`src/rtl/uart_pkg.sv`:
```
// Shared types and constants for the oversampling UART receiver.
// Contents: receiver state enum, character width, and a ceil-log2 helper
// used to size the tick and bit-index counters.
package uart_pkg;

   localparam int unsigned DATA_WIDTH = 8;

   typedef enum logic [2:0] {
      IDLE,
      START,
      DATA,
      PARITY,
      STOP
   } state_t;

   // Bits needed to count 0..value-1 (at least 1).
   function automatic int unsigned clog2(input int unsigned value);
      int unsigned r;
      int unsigned v;
      r = 0;
      v = value - 1;
      while (v != 0) begin
         r = r + 1;
         v = v >> 1;
      end
      return (r == 0) ? 1 : r;
   endfunction

endpackage

```
`src/rtl/uart_rx_sync.sv`:
```
// Two-flop synchronizer for the asynchronous serial line.
// Flops preset to 1 on reset so an idle line is seen after reset.
// Ports:
//   CLK     in  clock
//   RST_N   in  synchronous active-high reset
//   i_async in  asynchronous input
//   o_sync  out synchronized output (2-cycle latency)
module uart_rx_sync (
   input  logic CLK,
   input  logic RST_N,
   input  logic i_async,
   output logic o_sync
);

   logic [1:0] r_meta;

   always_ff @(posedge CLK) begin
      if (RST_N) begin
         r_meta <= 2'b11;
      end else begin
         r_meta <= {r_meta[0], i_async};
      end
   end

   assign o_sync = r_meta[1];

endmodule

```
`src/rtl/uart_rx_core.sv`:
```
// Oversampling UART receiver: 7/8 data bits, optional even/odd parity,
// 1 or 2 stop bits. Delivers each character as a one-cycle oDE strobe.
// Optional build macro: UART_RX_MAJORITY_EN (2-of-3 majority voting per bit,
// decision one tick later than the single-sample default).
// Ports:
//   CLK           in  oversampling clock (OVER_SAMPLING ticks per bit)
//   RST_N         in  synchronous active-high reset
//   iSEVEN_BIT    in  1 = 7 data bits, 0 = 8
//   iPARITY_EN    in  1 = parity bit present
//   iODD_PARITY   in  1 = odd parity, 0 = even
//   iSTOP_BIT     in  1 = 2 stop bits, 0 = 1
//   iUART_RX      in  asynchronous serial input, idle high
//   oRETRY        out pulse on false start or framing error
//   oPARITY_ERROR out pulse with oDE when parity mismatches
//   oDE           out one-cycle strobe, oDATA holds a new character
//   oDATA         out received character (bit7 = 0 in 7-bit mode)
module uart_rx_core
   import uart_pkg::*;
#(
   parameter int unsigned OVER_SAMPLING = 8
) (
   input  logic                  CLK,
   input  logic                  RST_N,
   input  logic                  iSEVEN_BIT,
   input  logic                  iPARITY_EN,
   input  logic                  iODD_PARITY,
   input  logic                  iSTOP_BIT,
   input  logic                  iUART_RX,
   output logic                  oRETRY,
   output logic                  oPARITY_ERROR,
   output logic                  oDE,
   output logic [DATA_WIDTH-1:0] oDATA
);

   localparam int unsigned CNT_W = clog2(OVER_SAMPLING);
   localparam int unsigned IDX_W = clog2(DATA_WIDTH);
   localparam int unsigned HALF  = OVER_SAMPLING / 2;
`ifdef UART_RX_MAJORITY_EN
   localparam int unsigned START_TICK = HALF;
`else
   localparam int unsigned START_TICK = HALF - 1;
`endif

   state_t                r_state;
   state_t                w_next;
   logic [CNT_W-1:0]      r_cnt;
   logic [IDX_W-1:0]      r_idx;
   logic                  r_stop_idx;
   logic [DATA_WIDTH-1:0] r_shift;
   logic                  r_par_err;
   logic                  r_cfg_seven;
   logic                  r_cfg_par;
   logic                  r_cfg_odd;
   logic                  r_cfg_two;
   logic                  r_rx_prev;
   logic                  w_rx;
   logic                  w_bit;
   logic                  w_fall;
   logic                  w_tick;
   logic                  w_last_data;
   logic                  w_retry;
   logic                  w_de;
   logic                  w_sample_data;
   logic                  w_sample_par;
   logic                  w_sample_stop;

   uart_rx_sync u_sync (
      .CLK     (CLK),
      .RST_N   (RST_N),
      .i_async (iUART_RX),
      .o_sync  (w_rx)
   );

   // Bit decision: majority of the last three synchronized samples, or the current one.
`ifdef UART_RX_MAJORITY_EN
   logic r_rx_prev2;
   assign w_bit = (r_rx_prev2 & r_rx_prev) | (r_rx_prev2 & w_rx) | (r_rx_prev & w_rx);
`else
   assign w_bit = w_rx;
`endif

   assign w_fall      = r_rx_prev & ~w_rx;
   // START decides near mid-bit; later states decide one full bit after the previous decision.
   assign w_tick      = (r_state == START) ? (r_cnt == CNT_W'(START_TICK))
                                           : (r_cnt == CNT_W'(OVER_SAMPLING - 1));
   assign w_last_data = (r_idx == (r_cfg_seven ? IDX_W'(DATA_WIDTH - 2) : IDX_W'(DATA_WIDTH - 1)));

   // State register.
   always_ff @(posedge CLK) begin
      if (RST_N) begin
         r_state <= IDLE;
      end else begin
         r_state <= w_next;
      end
   end

   // Next-state logic.
   always_comb begin
      w_next = r_state;
      case (r_state)
         IDLE:   if (w_fall) w_next = START;
         START:  if (w_tick) w_next = w_bit ? IDLE : DATA;
         DATA:   if (w_tick && w_last_data) w_next = r_cfg_par ? PARITY : STOP;
         PARITY: if (w_tick) w_next = STOP;
         STOP: begin
            if (w_tick) begin
               if (!w_bit || !r_cfg_two || r_stop_idx) w_next = IDLE;
            end
         end
         default: w_next = IDLE;
      endcase
   end

   // Output / datapath decode.
   always_comb begin
      w_retry       = 1'b0;
      w_de          = 1'b0;
      w_sample_data = 1'b0;
      w_sample_par  = 1'b0;
      w_sample_stop = 1'b0;
      case (r_state)
         START:  w_retry       = w_tick & w_bit;
         DATA:   w_sample_data = w_tick;
         PARITY: w_sample_par  = w_tick;
         STOP: begin
            w_sample_stop = w_tick;
            w_retry       = w_tick & ~w_bit;
            w_de          = w_tick & w_bit & (~r_cfg_two | r_stop_idx);
         end
         default: ;
      endcase
   end

   // Datapath and registered outputs.
   always_ff @(posedge CLK) begin
      if (RST_N) begin
         r_cnt         <= '0;
         r_idx         <= '0;
         r_stop_idx    <= 1'b0;
         r_shift       <= '0;
         r_par_err     <= 1'b0;
         r_cfg_seven   <= 1'b0;
         r_cfg_par     <= 1'b0;
         r_cfg_odd     <= 1'b0;
         r_cfg_two     <= 1'b0;
         r_rx_prev     <= 1'b1;
`ifdef UART_RX_MAJORITY_EN
         r_rx_prev2    <= 1'b1;
`endif
         oRETRY        <= 1'b0;
         oPARITY_ERROR <= 1'b0;
         oDE           <= 1'b0;
         oDATA         <= '0;
      end else begin
         r_rx_prev     <= w_rx;
`ifdef UART_RX_MAJORITY_EN
         r_rx_prev2    <= r_rx_prev;
`endif
         oRETRY        <= w_retry;
         oDE           <= w_de;
         oPARITY_ERROR <= w_de & r_par_err;
         if (w_de) oDATA <= r_shift;

         if (r_state == IDLE) begin
            r_cnt <= '0;
            // Frame configuration is frozen at start detection.
            if (w_fall) begin
               r_cfg_seven <= iSEVEN_BIT;
               r_cfg_par   <= iPARITY_EN;
               r_cfg_odd   <= iODD_PARITY;
               r_cfg_two   <= iSTOP_BIT;
               r_idx       <= '0;
               r_stop_idx  <= 1'b0;
               r_shift     <= '0;
               r_par_err   <= 1'b0;
            end
         end else begin
            r_cnt <= w_tick ? '0 : r_cnt + CNT_W'(1);
            if (w_sample_data) begin
               r_shift[r_idx] <= w_bit;
               r_idx          <= r_idx + IDX_W'(1);
            end
            // Unused bit7 stays 0 in 7-bit mode, so it does not disturb the XOR.
            if (w_sample_par) r_par_err <= ((^r_shift) ^ w_bit) != r_cfg_odd;
            if (w_sample_stop) r_stop_idx <= 1'b1;
         end
      end
   end

endmodule

```
`config.mk`:
```
export PLATFORM = asap7
export DESIGN_NAME = uart_rx_core
export DESIGN_NICKNAME = d
export VERILOG_FILES = /design/src/rtl/uart_pkg.sv /design/src/rtl/uart_rx_sync.sv /design/src/rtl/uart_rx_core.sv
export SDC_FILE = /design/constraint.sdc
export NUM_CORES = 1
export LEC_CHECK = 0
export ABC_CLOCK_PERIOD_IN_PS = 295
export BUFFER_PORTS_ARGS = -buffer_cell BUFx2_ASAP7_75t_R
export CORE_MARGIN = 3
export CORE_UTILIZATION = 59
export CORNER = TC
export DETAILED_ROUTE_END_ITERATION = 10
export HOLD_SLACK_MARGIN = 6.0
export PLACE_DENSITY = 0.81
export RECOVER_POWER = 25
export SLEW_MARGIN = 20
export SYNTH_ARGS = -nofsm -noshare
export SYNTH_HDL_FRONTEND = slang
export SYNTH_SLANG_ARGS = --single-unit
```
`constraint.sdc`:
```
# times in ps, capacitances in fF
create_clock -name CLK -period 295 [get_ports CLK]
set_input_delay 44.25 -clock CLK [delete_from_list [all_inputs] [get_ports CLK]]
set_output_delay 44.25 -clock CLK [all_outputs]
set_load 5 [all_outputs]
```
Word level (Yosys, flattened, before mapping)
Cells that the tools add are included.

operators by class
  add/sub/neg operators = 2
  magnitude comparators = 2
  equal/unequal tests = 14
  multiplexer cells = 30
  bitwise logic cells = 9
  reduce and logical (&&, ||, !) cells = 17

operators with widths
  operator               count
  $mux W3                10
  $mux W8                3
  $pmux W3 S5            1
  $mux W1                12
  $ne A2 B2 Y1 const B   6
  $eq A3 B2 Y1 const B   3
  $bwmux W8              1
  $reduce_and A2 Y1      4
  $reduce_xor A8 Y1      1
  $add A3 B1 Y3 const B  2
  $eq A3 B3 Y1 const B   2
  $reduce_and A6 Y1      1
  $reduce_bool A2 Y1     3
  $and A1 B1 Y1          5
  $lt A3 B4 Y1 const B   1
  $demux W1 S3           1
  $eq A3 B1 Y1 const B   1
  $eq A3 B3 Y1           1
  $ge A3 B1 Y1 const B   1
  $logic_not A3 Y1       1
  $reduce_or A3 Y1       1
  $logic_and A1 B1 Y1    2
  $logic_not A1 Y1       2
  $logic_or A1 B1 Y1     2
  other kinds (6)        7

storage, ports and cells
  register bits = 37
  input bits = 7
  output and inout port bits = 11

Logic depth before layout (Yosys ltp)
Gate-level depths: netlist of run 1.

  depth in word-level cells = 7
  gate-level depth with buffers = 7
  mapped depth without buffers = 5

Modules after synthesis
From an unflattened synthesis of run 1, not the netlist that was laid out.

unflattened totals
  cells, all modules = 216
  area, all modules = 28.023 um2

modules (own cells, without submodules)
  module        instances  cells each  area each (um2)  seq. area each (um2)
  uart_rx_core  1          210         27.017           10.206
  uart_rx_sync  1          6           1.006            0.583

Worst setup path after synthesis of run 1
No wires, ideal clock.

  path kind = reg-to-reg
  from = register r_state[0]
  to = register r_state[0]
  setup time = 20.7 ps
  arrival time = 247.0 ps
  slack = 27.3 ps
  stages on the path, launching flop included = 7
  period minus slack after synthesis = 267.7 ps
  cell sequence = DFFHQNx1 > BUFx6f > AND2x4 > AND5x1 > OR5x1 > OA211x2 > AOI21x1

between the ends
  longest elaborated chain between the ends = 5
  elaborated cells between the ends (all ways) = 15
  classes of those cells = 10 x eq/ne; 2 x mux; 3 x reduce/logical

RTL lines
  what                         RTL line                                 RTL
  start: declaration           uart_rx_core.sv:44                       state_t r_state;
  start signal: assignment     uart_rx_core.sv:93                       r_state <= w_next;
  $eq A3 B1 Y1                 uart_rx_core.sv:84, uart_rx_core.sv:100
  $mux W1                      uart_rx_core.sv:84                       assign w_tick = (r_state == START) ? (r_cnt == CNT_W'(START_TICK))
  $logic_and A1 B1 Y1          uart_rx_core.sv:103                      DATA: if (w_tick && w_last_data) w_next = r_cfg_par ? PARITY : STOP;
  $ne A2 B2 Y1 (no line)       n/a
  $reduce_and A6 Y1 (no line)  n/a

Several ways; a longest one is shown, not always the timed one.
A chain may end at the register's enable or synchronous reset.

Final worst setup path of run 1
  from = register r_cnt[0]
  to = register oDATA[5]

between the ends
  longest elaborated chain between the ends = 5
  elaborated cells between the ends (all ways) = 6
  classes of those cells = 2 x eq/ne; 2 x mux; 2 x bitwise

RTL lines
  what                                          RTL line                                RTL
  start: declaration                            uart_rx_core.sv:46                      logic [CNT_W-1:0] r_cnt;
  start signal: assignment                      uart_rx_core.sv:178                     r_cnt <= w_tick ? '0 : r_cnt + CNT_W'(1);
  $eq A3 B3 Y1 or $eq A3 B2 Y1 (tied branches)  uart_rx_core.sv:85, uart_rx_core.sv:84
  $mux W1 (*)                                   uart_rx_core.sv:84
  $and A1 B1 Y1 (*) (2 in series)               uart_rx_core.sv:128                     w_de = w_tick & w_bit & (~r_cfg_two | r_stop_idx);
  $mux W1 (*)                                   uart_rx_core.sv:121                     case (r_state)
  end signal: assignment                        uart_rx_core.sv:162                     if (w_de) oDATA <= r_shift;
  end: declaration                              uart_rx_core.sv:32                      output logic [DATA_WIDTH-1:0] oDATA

Every way passes the cells marked *; elsewhere a longest branch is shown, timed or not.

==> metrics.md, run 1 <==
| Metric | Value |
|---|---|
| Outcome | completed |
| Final #Nets | ~240 |
| Total number of clock tree sinks | 37 |
| Kind of cell with the highest combined delay on the critical path | simple AND/OR/NAND/NOR gates |
| Register clock-pin slew on the reported worst setup and hold paths | roughly 38 ps |
| Portion of synthesized cell area occupied by the leading cell type | between 30% and 40% |
| Max VDD drop | 2.036 mV |
| Mapped Nets | between 200 and 250 |
| Buffer cell driving the clock tree root | BUFx2_ASAP7_75t_R |
| Row count | 24 |
| Routed wire per std cell | 1.684 µm |
| DRC violation total after the first TritonRoute iteration | 75 |
| Highest clock rate | 3637 MHz |
| Overall routed net length | 480 µm |
| Crit path buffers/inverters | 1 |
| Die outline width | 12.91 µm |
| Arrival time at the worst endpoint | 327 ps |
| CP Data Required Time | ~350 ps |
| Critical-path top delay cell | DFFHQNx1_ASAP7_75t_R |
| Residual DRC count | 0 |
| Crit start category | register |
| Class of the tightest hold or removal check | in2reg |
| Latest clock arrival within the worst-skew pair | 54 ps |
| ANT cells | 0 |
| Seq/Total Area, Yosys | 38.34% |
| Crit path cell chain | OR3x1, OR4x1, AOI211x1, BUFx3, NAND2x1, OA211x2 |
| Number of max-capacitance violations reported | 0 |
| Netlist cell types | 32 |
| Antenna Nets Post-Route | 0 |
| Area of the placeable core | around 44 µm² |
| Most common library cell in the layout ignoring fill and taps | DFFHQNx1_ASAP7_75t_R |
| Peak fanout along the critical path | 18 |
| Clock power frac | a little under a quarter |
| Proportion of layout cells with a drive suffix above 1 | between 30% and 40% |
| Total negative setup slack | 0 ps |
| Die Area | 166.6 µm² |
| Mean instance size in the synthesized netlist | between 0.1 and 0.15 µm² |
| Number of synthesis warnings | 1 |
| Drt via density | around 6.6 |
| Unrepaired setup endpoints after global routing | no |
| Max Clock Skew | 5.831 ps |
| Largest net degree at the start of global routing | 20 |
| Number of detailed-route iterations in the first pass | 3 |
| Wire length of the first global-routing pass | slightly below 800 µm |
| Critical Path Sink Type | register |
| Final Hold Violating Endpoints | 0 |
| Worst slew margin relative to its limit | about two thirds |
| IO Count | 18 |
| Largest cells by area after synthesis | DFFHQNx1_ASAP7_75t_R, OA211x2_ASAP7_75t_R, NAND2x1_ASAP7_75t_R, AO21x1_ASAP7_75t_R, AOI21x1_ASAP7_75t_R |
| Number of vias in the routed layout | 1,872 |
| Design internal power | about 220 µW |
| Maximum cell stage delay along the critical path | about 72 ps |
| Post-DP HPWL | approximately 380 µm |
| Number of global-route vias before repair | between 1,500 and 2,000 |
| Final estimated routing congestion in global placement | approximately 0.53 |
| Number of CTS-inserted buffers | 5 |
| Slew of the pin with the lowest slew margin | roughly 100 ps |
| Detailed-routing wirelength on M2 | slightly below 200 µm |
| Global router's overall resource usage | about 3.6% |
| Total leakage power | between 0.02 and 0.03 µW |
| Total power per unit cell area | approximately 11,000 nW/µm² |
| Cell type with the largest total area after synthesis | DFFHQNx1_ASAP7_75t_R |
| Largest buffer count on any clock path | 2 |
| Port Buffer Count | 17 |
| Congestion Overflow GR | 0 |
| M3 layer wire length in the routed design | about 220 µm |
| Uppermost signal routing layer after detailed routing | M5 |
| CTS tree | built |
| Die extent in y | approximately 13 µm |
| Logic pwr share | between 20% and 30% |
| Switching Power | 106.7 µW |
| Final setup violation count | 0 |
| Reg power frac | 49.2% |
| Net Sw Frac | ~32% |
| Type of the setup path with the least slack | reg2reg |
| Utilization after layout | 70.18% |
| Signed area change from the synthesized netlist to the final layout | 10.83% |
| Total Power | approximately 330 µW |
| Initial cell density of the core | 63.32% |
| Share of the cycle needed by the critical path after routing | about 93% |
| Time the worst path needs with I/O delays and setup | around 270 ps |
| Routed length on M4 | approximately 49 µm |
| Number of register bits inferred by synthesis | 37 |
| Commonest cells after routing, fill and taps aside | DFFHQNx1_ASAP7_75t_R, BUFx2_ASAP7_75t_R, INVx1_ASAP7_75t_R, NAND2x1_ASAP7_75t_R, AO21x1_ASAP7_75t_R |
| Slew Viols, Final | 0 |
| Post-synthesis instance area | around 28 µm² |
| H-tree Lvls | 2 |
| Cell count after synthesis | around 210 |
registers in the layout, indices dropped and copies added, names as in the netlist:
register       count
oPARITY_ERROR      1
r_cnt              3
r_cfg_par          1
u_sync.r_meta      2
r_par_err          1
r_cfg_odd          1
r_state            3
r_rx_prev          1
r_stop_idx         1
r_cfg_seven        1
oDE                1
r_cfg_two          1
r_idx              3
oDATA              8
r_shift            8
oRETRY             1
stage by stage:
| step | instances | hold slack (ps) | instance area (µm²) | setup slack (ps) |
|---|---|---|---|---|
| 3_3_place_gp | 276 | 46.07 | 30.52 | 26.73 |
| 6_report | 285 | 16.02 | 31.19 | 20.06 |
| 2_1_floorplan | 212 | 45.68 | 28.14 | 27.32 |
| 5_1_grt | 285 | 11.10 | 31.19 | 10.31 |
| 3_5_place_dp | 276 | 46.57 | 30.52 | 24.08 |
| 4_1_cts | 285 | 14.24 | 31.22 | 21.56 |
kinds of logic after synthesis:
| family | share of synthesized area (%) |
|---|---|
| AOI/OAI and AO/OA | 22.33 |
| xor gates and xnor gates | 6.321 |
| buffers and inverters | 8.549 |
| DFF | 38.34 |
| and+or+nand+nor | 24.46 |
metal layers:
metal	vias up	global-route usage (%)
M6	0	0
M4	18	1.459
M2	968	8.532
M1	773	-
M7	-	0
M3	113	6.466
M5	0	0.9971
worst paths after layout:
path                    start                to  slack (ps)  cells after the start
max                  r_cnt[0]          oDATA[5]          20                      6
min reg2reg  u_sync.r_meta[0]  u_sync.r_meta[1]          45                      1
min                iSEVEN_BIT       r_cfg_seven          16                      2
max reg2reg          r_cnt[0]          oDATA[5]          20                      6
power by group through the flow:
stage	combinational, µW	clock [µW]	sequential, µW
2_1_floorplan	81.3	0	169
3_3_place_gp	88.8	0	169
3_5_place_dp	90.8	0	169
4_1_cts	91.1	77.0	162
5_1_grt	95.3	81.8	162
6_report	90.9	76.2	162
layout make-up:
type,count,area (µm²)
fill,227,13.25
clock inverter,3,0.2624
timing repair buffer,31,2.420
tap,48,1.400
multi-input combinational,138,14.94
sequential,37,10.79
clock buffer,5,0.3645
inverter,23,1.006
Yosys cell counts (all sizes together):
library cell	count
XOR2	3
AND3	7
OA211	14
NOR2	6
OR2	8
AOI211	2
OA31	2
DFFHQN	37
OAI21	5
BUF	14
INV	23
AOI22	1
NAND3	1
AND2	3
AND5	1
AND4	4
OR5	1
OR4	9
XNOR2	8
AO21	16
AOI21	11
OAI22	1
OR3	13
OA21	3
NAND2	19
what timing repair did:
action	in CTS	in global routing
setup buffers	0	0
hold endpoints to repair	1	0
resized for setup	0	0
hold buffers	1	0
No activity file was read; power rests on OpenSTA's default activity.
==> run 2, diff against run 1 <==
--- a/config.mk
+++ b/config.mk
@@ -7,7 +7,7 @@
 export LEC_CHECK = 0
 export ABC_CLOCK_PERIOD_IN_PS = 295
 export BUFFER_PORTS_ARGS = -buffer_cell BUFx2_ASAP7_75t_R
-export CORE_MARGIN = 3
+export CORE_MARGIN = 1
 export CORE_UTILIZATION = 59
 export CORNER = TC
 export DETAILED_ROUTE_END_ITERATION = 10
==> run 2 against run 1 <==
  * Highest routed layer unchanged
  * Maximum frequency decreased by 0.32%
  * Clock skew down 0.31 ps
  * Global-route usage rose by 3.8 points
  * Sequential power barely moved
  * Cell count grew 1.1%
  * Routed wire length is 9.0% lower
  * Via count shrank 1.5%
  * Power up 7.1%
  * Flip-flop and latch count did not move
  * Register-to-register slack about the same
==> metrics.md, run 2 (same netlist as run 1, synthesis figures left out) <==
| Metric | Value |
|---|---|
| Outcome | completed (unchanged) |
| Number of CTS-inserted buffers | 5 (unchanged) |
| Die Area | 79.32 µm² (was 166.6 µm²) |
| Latest clock arrival within the worst-skew pair | 53 ps (was 54 ps) |
| Residual DRC count | 0 (unchanged) |
| Total power per unit cell area | 11,130 nW/µm² (was 10,540 nW/µm²) |
| Antenna Nets Post-Route | 0 (unchanged) |
| Die outline width | 8.906 µm (was 12.91 µm) |
| DRC violation total after the first TritonRoute iteration | 57 (was 75) |
| M4 Resource Use GR | 2.728% (was 1.459%) |
| Type of the setup path with the least slack | reg2reg (unchanged) |
| Largest net degree at the start of global routing | 20 (unchanged) |
| Number of cells traversed by the worst hold path | 2 (unchanged) |
| IO Count | 18 (unchanged) |
| Critical Path Sink Type | register (unchanged) |
| Layout fillers | 249 (was 227) |
| Total number of clock tree sinks | 37 (unchanged) |
| Final estimated routing congestion in global placement | 0.4997 (was 0.5320) |
| Worst slew margin relative to its limit | 67.39% (was 67.34%) |
| Max VDD drop | 2.156 mV (was 2.036 mV) |
| Signed area change from the synthesized netlist to the final layout | 12.54% (was 10.83%) |
| Number of detailed-route iterations in the first pass | 3 (unchanged) |
| CP Data Required Time | 338 ps (was 347 ps) |
| Logic pwr share | 25.8% (was 27.6%) |
| Final setup violation count | 0 (unchanged) |
| Number of max-capacitance violations reported | 0 (unchanged) |
| Arrival time at the worst endpoint | 319 ps (was 327 ps) |
| Die extent in y | 8.906 µm (was 12.91 µm) |
| Peak fanout along the critical path | 7 (was 18) |
| Highest clock rate | 3626 MHz (was 3637 MHz) |
| Reg power frac | 46.5% (was 49.2%) |
| Switching Power | 101.5 µW (was 106.7 µW) |
| Commonest cells after routing, fill and taps aside | DFFHQNx1_ASAP7_75t_R, BUFx2_ASAP7_75t_R, INVx1_ASAP7_75t_R, NAND2x1_ASAP7_75t_R, AO21x1_ASAP7_75t_R (unchanged) |
| Proportion of layout cells with a drive suffix above 1 | 34.87% (was 34.60%) |
| Drt via density | 6.399 (was 6.568) |
| Final #Nets | 244 (was 243) |
| Post-DP HPWL | 322.7 µm (was 377.5 µm) |
| Most Used Layer, Global Route | M2 (unchanged) |
| Crit start category | register (unchanged) |
| Slew Viols, Final | 0 (unchanged) |
| Slew of the pin with the lowest slew margin | 104.3 ps (was 104.5 ps) |
| Smallest hold slack | 17.75 ps (was 16.02 ps) |
| Most common library cell in the layout ignoring fill and taps | DFFHQNx1_ASAP7_75t_R (unchanged) |
| Largest registers in the final layout | oDATA (8), r_shift (8) (unchanged) |
| Design internal power | 250.8 µW (was 222.1 µW) |
| Initial cell density of the core | 60.79% (was 63.32%) |
| Buffer cell driving the clock tree root | BUFx2_ASAP7_75t_R (unchanged) |
| Share of the cycle needed by the critical path after routing | 93.50% (was 93.20%) |
| Wire length of the first global-routing pass | 761 µm (was 782 µm) |
| ANT cells | 0 (unchanged) |
| Net Sw Frac | 28.81% (was 32.45%) |
| Clock power frac | 27.6% (was 23.2%) |
| Class of the tightest hold or removal check | in2reg (unchanged) |
| H-tree Lvls | 2 (unchanged) |
| Max Clock Skew | 5.516 ps (was 5.831 ps) |
| Global router's overall resource usage | 7.392% (was 3.591%) |
| Row count | 25 (was 24) |
| Number of global-route vias before repair | 1,727 (was 1,640) |
| Congestion Overflow GR | 0 (unchanged) |
| Total Power | 352.3 µW (was 328.8 µW) |
| Largest buffer count on any clock path | 2 (unchanged) |
| Routed wire per std cell | 1.517 µm (was 1.684 µm) |
| CTS tree | built (unchanged) |
| Final Hold Violating Endpoints | 0 (unchanged) |
| Register clock-pin slew on the reported worst setup and hold paths | 35 ps (was 38 ps) |
| Number of vias in the routed layout | 1,843 (was 1,872) |
| M2 global-route usage | 17.72% (was 8.532%) |
| Total leakage power | 0.03020 µW (was 0.02932 µW) |
| Area of the placeable core | 46.29 µm² (was 44.44 µm²) |
| Total negative setup slack | 0 ps (unchanged) |
| Unrepaired setup endpoints after global routing | no (unchanged) |
| Overall routed net length | 437 µm (was 480 µm) |
| M3 global-route usage | 13.96% (was 6.466%) |
| Time the worst path needs with I/O delays and setup | 275.8 ps (was 274.9 ps) |
| Port Buffer Count | 17 (unchanged) |
| FF-to-FF path depth | 6 (unchanged) |
run 2: cell types whose count changed in the layout (fill, tap and decap cells not counted):
| cell | previous run | this run |
|---|---|---|
| BUFx10_ASAP7_75t_R | 0 | 2 |
| INVx3_ASAP7_75t_R | 2 | 0 |
| INVx6_ASAP7_75t_R | 1 | 0 |
| BUFx3_ASAP7_75t_R | 11 | 10 |
| BUFx6f_ASAP7_75t_R | 0 | 2 |
| BUFx2_ASAP7_75t_R | 25 | 26 |
run 2: routing by layer:
metal	vias to the layer above	wire, µm
M7	-	0
M6	0	0
M5	0	7
M4	13	42
M3	90	197
M2	965	188
M1	775	-
run 2: timing repair:
item | in CTS | in global routing
hold buffers | 0 | 1
setup buffers | 0 | 0
endpoints found under the setup margin | 0 | 0
resized for setup | 0 | 0
hold endpoints to repair | 0 | 1
run 2: layout make-up:
cell class | count | area, µm² | share of cell area (%)
clock buffers | 8 | 0.8456 | 2.670
flip-flops and latches | 37 | 10.79 | 34.07
inverters | 23 | 1.006 | 3.177
well taps | 50 | 1.458 | 4.604
multi-input cells | 138 | 14.94 | 47.19
repair buffers | 32 | 2.624 | 8.287
run 2: power groups by stage:
stage               registers [µW]  logic, µW  clock network, µW
CTS                            164       90.8               98.0
finish                         164       91.0               97.4
global route                   164       94.9                102
global placement               170       90.2                  0
detailed placement             171       90.5                  0
floorplan                      169       81.3                  0
run 2: worst max-delay path, cell delays in order (launching register included):
cell and delay, ps:
DFFHQNx1_ASAP7_75t_R 81, BUFx6f_ASAP7_75t_R 33, NAND2x1_ASAP7_75t_R 18, AOI211x1_ASAP7_75t_R 14, OR5x1_ASAP7_75t_R 61, OA211x2_ASAP7_75t_R 46
AOI21x1_ASAP7_75t_R 13
run 2: per-stage QoR:
stage / setup WS (ps) / util, % / cell area, µm² / std cells
after detailed placement: 20.08 / 66.49 / 30.78 / 279
final: 19.18 / 68.41 / 31.67 / 288
after floorplan: 27.32 / - / 28.14 / 212
after CTS: 21.65 / 68.32 / 31.62 / 287
after global placement: 24.08 / 66.49 / 30.78 / 279
after global routing: 12.13 / 68.41 / 31.67 / 288
run 2: worst paths after layout:
path                                        from          endpoint  slack [ps]
worst max-delay path                  r_state[0]        r_state[0]          19
worst min-delay path                  iSEVEN_BIT       r_cfg_seven          18
worst max register to register        r_state[0]        r_state[0]          19
worst min register to register  u_sync.r_meta[0]  u_sync.r_meta[1]          44
